## src/rtl/issue_queue.sv

```systemverilog
// In-order dual-entry issue queue: buffers up to two decoded instructions per
// cycle and presents the oldest pair, blocking dual issue on hazards.
module issue_queue #(
    parameter int DEPTH     = 8,
    parameter int PAYLOAD_W = 64
) (
    input  logic                          clk,
    input  logic                          rst_n,
    input  logic                          flush,
    input  logic [1:0]                    in_valid,
    input  logic [1:0][31:0]              in_pc,
    input  logic [1:0][4:0]               in_rs1,
    input  logic [1:0][4:0]               in_rs2,
    input  logic [1:0][4:0]               in_rd,
    input  logic [1:0]                    in_uses_rs1,
    input  logic [1:0]                    in_uses_rs2,
    input  logic [1:0]                    in_writes_rd,
    input  logic [1:0]                    in_is_mem,
    input  logic [1:0]                    in_is_br,
    input  logic [1:0][PAYLOAD_W-1:0]     in_payload,
    output logic                          in_ready,
    output logic [1:0]                    out_valid,
    output logic [1:0][31:0]              out_pc,
    output logic [1:0][4:0]               out_rs1,
    output logic [1:0][4:0]               out_rs2,
    output logic [1:0][4:0]               out_rd,
    output logic [1:0]                    out_uses_rs1,
    output logic [1:0]                    out_uses_rs2,
    output logic [1:0]                    out_writes_rd,
    output logic [1:0]                    out_is_mem,
    output logic [1:0]                    out_is_br,
    output logic [1:0][PAYLOAD_W-1:0]     out_payload,
    input  logic                          issue_stall,
    output logic [$clog2(DEPTH):0]        count,
    output logic                          empty
);
    localparam int AW = $clog2(DEPTH);
    localparam int CW = AW + 1;

    typedef struct packed {
        logic [31:0]          pc;
        logic [4:0]           rs1;
        logic [4:0]           rs2;
        logic [4:0]           rd;
        logic                 uses_rs1;
        logic                 uses_rs2;
        logic                 writes_rd;
        logic                 is_mem;
        logic                 is_br;
        logic [PAYLOAD_W-1:0] payload;
    } entry_t;

    entry_t          mem [DEPTH];
    entry_t [1:0]    wr_ent;
    entry_t [1:0]    rd_ent;
    logic [AW-1:0]   rd_ptr, wr_ptr;
    logic            push_en, push2;
    logic [CW-1:0]   push_n, pop_n;
    logic            raw, waw, pair_block;

    for (genvar s = 0; s < 2; s++) begin : g_slot
        assign wr_ent[s] = '{pc: in_pc[s], rs1: in_rs1[s], rs2: in_rs2[s], rd: in_rd[s],
                             uses_rs1: in_uses_rs1[s], uses_rs2: in_uses_rs2[s],
                             writes_rd: in_writes_rd[s], is_mem: in_is_mem[s],
                             is_br: in_is_br[s], payload: in_payload[s]};
        assign out_pc[s]        = rd_ent[s].pc;
        assign out_rs1[s]       = rd_ent[s].rs1;
        assign out_rs2[s]       = rd_ent[s].rs2;
        assign out_rd[s]        = rd_ent[s].rd;
        assign out_uses_rs1[s]  = rd_ent[s].uses_rs1;
        assign out_uses_rs2[s]  = rd_ent[s].uses_rs2;
        assign out_writes_rd[s] = rd_ent[s].writes_rd;
        assign out_is_mem[s]    = rd_ent[s].is_mem;
        assign out_is_br[s]     = rd_ent[s].is_br;
        assign out_payload[s]   = rd_ent[s].payload;
    end

    // Pointer arithmetic wraps naturally, so entry DEPTH-1 pairs with entry 0.
    assign rd_ent[0] = mem[rd_ptr];
    assign rd_ent[1] = mem[rd_ptr + AW'(1)];

    assign raw = rd_ent[0].writes_rd & (rd_ent[0].rd != 5'd0) &
                 ((rd_ent[1].uses_rs1 & (rd_ent[1].rs1 == rd_ent[0].rd)) |
                  (rd_ent[1].uses_rs2 & (rd_ent[1].rs2 == rd_ent[0].rd)));
    assign waw = rd_ent[0].writes_rd & rd_ent[1].writes_rd &
                 (rd_ent[0].rd == rd_ent[1].rd) & (rd_ent[0].rd != 5'd0);
    // An older control transfer never has anything issue alongside it.
    assign pair_block = raw | waw | (rd_ent[0].is_mem & rd_ent[1].is_mem) | rd_ent[0].is_br;

    assign out_valid[0] = (count != '0);
    assign out_valid[1] = (count >= CW'(2)) & ~pair_block;
    assign in_ready     = (count <= CW'(DEPTH - 2));
    assign empty        = (count == '0);

    assign push_en = in_ready & in_valid[0];
    assign push2   = push_en & in_valid[1];
    assign push_n  = CW'(push_en) + CW'(push2);
    assign pop_n   = issue_stall ? '0 : CW'(out_valid[0]) + CW'(out_valid[1]);

    always_ff @(posedge clk or negedge rst_n) begin
        if (!rst_n) begin
            rd_ptr <= '0;
            wr_ptr <= '0;
            count  <= '0;
        end else if (flush) begin
            rd_ptr <= '0;
            wr_ptr <= '0;
            count  <= '0;
        end else begin
            wr_ptr <= wr_ptr + AW'(push_n);
            rd_ptr <= rd_ptr + AW'(pop_n);
            count  <= count + push_n - pop_n;
        end
    end

    // Storage is not reset; only the pointers and count define what is live.
    always_ff @(posedge clk) begin
        if (push_en && !flush) begin
            mem[wr_ptr] <= wr_ent[0];
            if (push2) mem[wr_ptr + AW'(1)] <= wr_ent[1];
        end
    end
endmodule

```

## config.mk

```make
export PLATFORM = asap7
export DESIGN_NAME = issue_queue
export DESIGN_NICKNAME = d
export VERILOG_FILES = /design/src/rtl/issue_queue.sv
export SDC_FILE = /design/constraint.sdc
export NUM_CORES = 2
export LEC_CHECK = 0
export ABC_AREA = 1
export BUFFER_PORTS_ARGS = -buffer_cell BUFx2_ASAP7_75t_R
export CAP_MARGIN = 20
export CORE_MARGIN = 1
export CORE_UTILIZATION = 52
export CORNER = BC
export CTS_CLUSTER_SIZE = 10
export DETAILED_ROUTE_END_ITERATION = 7
export PLACE_DENSITY = 0.73
export SLEW_MARGIN = 20
export SYNTH_ARGS = -nofsm -noshare
export SYNTH_HDL_FRONTEND = slang
export SYNTH_SLANG_ARGS = --single-unit
```

## constraint.sdc

```tcl
# times in ps, capacitances in fF
create_clock -name clk -period 530 [get_ports clk]
set_input_delay 0 -clock clk [delete_from_list [all_inputs] [get_ports clk]]
set_output_delay 0 -clock clk [all_outputs]
set_load 2 [all_outputs]
```

==> results.cfg <==
[global_route]
grt_max_degree = 145
grt_overflow = 0
grt_pass1_vias = 70500
grt_pass1_wl_um = 41600
grt_use_total = 0.191

[floorplanning]
core_sq_mm = 0.00158
start_util = 0.522
ios = 478
die-area_sq_mm = 0.00175
die_w_um = 41.8
die_y_um = 41.8
rows = 147

[synthesis]
synth_xor_area_frac = 0.00357
synth_common_cells = AO21x1 (1414), INVx1 (1081), AO221x1 (929)
synth.top_cell.area_share = 0.328
synth_comb_area_leader = compound AO/OA/AOI/OAI gates
synth_simple_gate_area_frac = 0.147
yosysSeqAreaShare = 0.333
synth_seq_cells = 938
ys.flop_type = DFFHQNx1
synth-adder-area-share = 0.000991
ys_warn_count = 1
synth_largest_area_cell = DFFHQNx1
yosysMostFrequentCell = AO21x1
synthArstFlopShare = 0.0107
ys_types = 40
avgSynthCellArea_sq_um = 0.119
synth_area_leaders = DFFHQNx1 (33%), AO221x1 (16%), AO21x1 (15%)
syn_inst = 6948
synth_area_sq_um = 824
synth_compound_area_frac = 0.399

[timing]
worstMarginPinSlew_ps = 359
fin_crit_ps = 503
maxSlewHeadroom = -0.123
maxSlewViolCount = 53
hold_slack_ps = 6.22
setup-tns-final_ps = 0
rsz0062_at_grt = false
hold_violations = 0
max_freq_ghz = 1.99
setup_viol = 0
period_share = 0.949
fin_skew_ps = 12.0

[min_path]
hp-start = in_payload[123]
min_path_type = input port to flop

[placed_design]
routabilityCongestion = 0.609
place_hpwl_um = 15300
io_buffers = 477

[critical_path]
crit_top_cell = NAND2x1
startpoint_type = flop
cp-end-kind = flop
path_cells = BUFx3 > BUFx6f > BUFx6f > NAND3x1 > NAND2x1 > OAI21x1 > NAND2x2 > XOR2x1 > NOR3x1 > NAND2x1 > NAND2x1 > OAI21x1 > NAND2x1 > OR2x2 > FAx1 > FAx1 > FAx1 > NOR2x1
slowest_delay_ps = 65
critical_path_arrival_ps = 577
critPathKind = flop to flop
r2r_start = rd_ptr[1]
crit_start = rd_ptr[1]
cp.buffers_inverters = 3
cp_max_fo = 41
slowest_stage = DFFASRHQNx1
cp.required_ps = 604
cpLargestDelayFamily = adder cells

[clocking]
cts.sinks = 938
post_cts_resized = 0
htreeDepth = 3
clk_latency_ps = 91
clock_tree.buffer_depth = 3
cts_root_buf = BUFx8
clk_pin_slew_ps = 10
cts_tree = done
cts_buffers = 103

[detailed_routing]
ant_nets = 0
wl_m3_um = 14000
dr.pass1.iters = 8
dr_wl_m4_um = 6420
route.vias.total = 82500
wl_um = 30000
drt-vias-per-instance = 8.76
drt_iter0_markers = 3525
dr.max_layer_used = M7
wl_m2_um = 8190
wl_per_cell_um = 3.19
drc_errors = 0

[run_status]
violations = max-slew violations
outcome = complete, but fails checks

[finish]
final_util = 0.645
drive_gt1_frac = 0.375
diodes = 0
syn2layout_area_growth_pct = 23.6
layout.nets = 9270
fillers = 7876

[flow_run]
drv_cap = 0

[power]
power_density_mw_per_mm2 = 17000
p_leak_nw = 604
ir_drop_mv = 6.26
## layout make-up
| cell class | count | area [sq um] | area share |
|---|---|---|---|
| Clock buffer | 109 | 32.2 | 0.0316 |
| Clock inverter | 7 | 1.78 | 0.00175 |
| Inverter | 1086 | 47.9 | 0.0470 |
| Multi-Input combinational cell | 4279 | 455 | 0.447 |
| Sequential cell | 938 | 274 | 0.270 |
| Tap cell | 368 | 10.7 | 0.0105 |
| Tie cell | 10 | 0.437 | 0.000430 |
| Timing Repair Buffer | 2609 | 196 | 0.192 |
| Timing Repair inverter | 1 | 0.0875 | 0.0000859 |
## worst paths after layout
kind | depth (start not counted) | slack (ps) | end
max in group asynchronous | 10 | 492 | rd_ptr[1]
min | 8 | 6 | mem[0][59]
min reg2reg | 2 | 48 | mem[3][78]
min in group asynchronous | 10 | 14 | count[1]
max | 18 | 27 | count[2]
max reg2reg | 18 | 27 | count[2]
## stage by stage
step / setup WS [ps] / area, sq um / total power, W / std cells
after floorplan: 117 / 824 / 0.0116 / 6957
after global placement: 46.5 / 836 / 0.0134 / 7280
after detailed placement: 41.1 / 837 / 0.0134 / 7281
after CTS: 42.3 / 979 / 0.0168 / 8877
after global routing: 23.8 / 1020 / 0.0176 / 9407
final: 27.1 / 1020 / 0.0173 / 9407
## sequential cells by signal (all words and copies together), names as in the netlist
signal and count:
mem 928, count 4, rd_ptr 3, wr_ptr 3
## layer usage
metal  track usage  vias to the layer above
M1               -                    28500
M2           0.431                    42000
M3           0.388                    10400
M4          0.0646                     1440
M5          0.0480                       62
M6        0.000317                       20
M7         0.00265                        -
## worst reg2reg max path: stages, from the launching register on
cell and delay [ps]:
DFFASRHQNx1 65, BUFx3 28, BUFx6f 21, BUFx6f 73, NAND3x1 20, NAND2x1 11
OAI21x1 14, NAND2x2 11, XOR2x1 21, NOR3x1 13, NAND2x1 9, NAND2x1 10
OAI21x1 13, NAND2x1 17, OR2x2 23, FAx1 50, FAx1 36, FAx1 45
NOR2x1 11
## cell usage in the layout, fill, tap and decap left out, drive strengths merged
cell type and instances:
AND4 1, AND3 132, AO221 929, FA 4, OA211 46, OAI22 7
OAI21 59, CKINVDC 3, TIEHI 10, XOR2 15, NAND3 24, AOI211 1
DFFASRHQN 10, OA21 112, OR3 8, AND2 360, XNOR2 3, NAND2 291
AO22 169, AO21 1414, AOI21 60, OA22 97, DFFHQN 928, NOR3 4
OR2 1, INV 1091, AOI22 8, BUF 2718, NOR2 533, OR4 1
## logic make-up after synthesis
group,Yosys count
DFF,938
AOI/OAI and AO/OA,2902
and+or+nand+nor,1355
other,1
xor gates and xnor gates,18
buffers and inverters,1730
adders and majority gates,4
## what timing repair did
action	4_1_cts	5_1_grt
hold buffers	1480	521
endpoints found under the setup margin	0	6
hold endpoints to repair	948	415
setup buffers	0	5
## power breakdown
part	internal, W	leakage [nW]	switching [W]
clock	0.00175	33.5	0.00118
sequential	0.00459	150	0.000632
combinational	0.00451	421	0.00463
total	0.0108	604	0.00643
(Power assumes the default switching activity.)
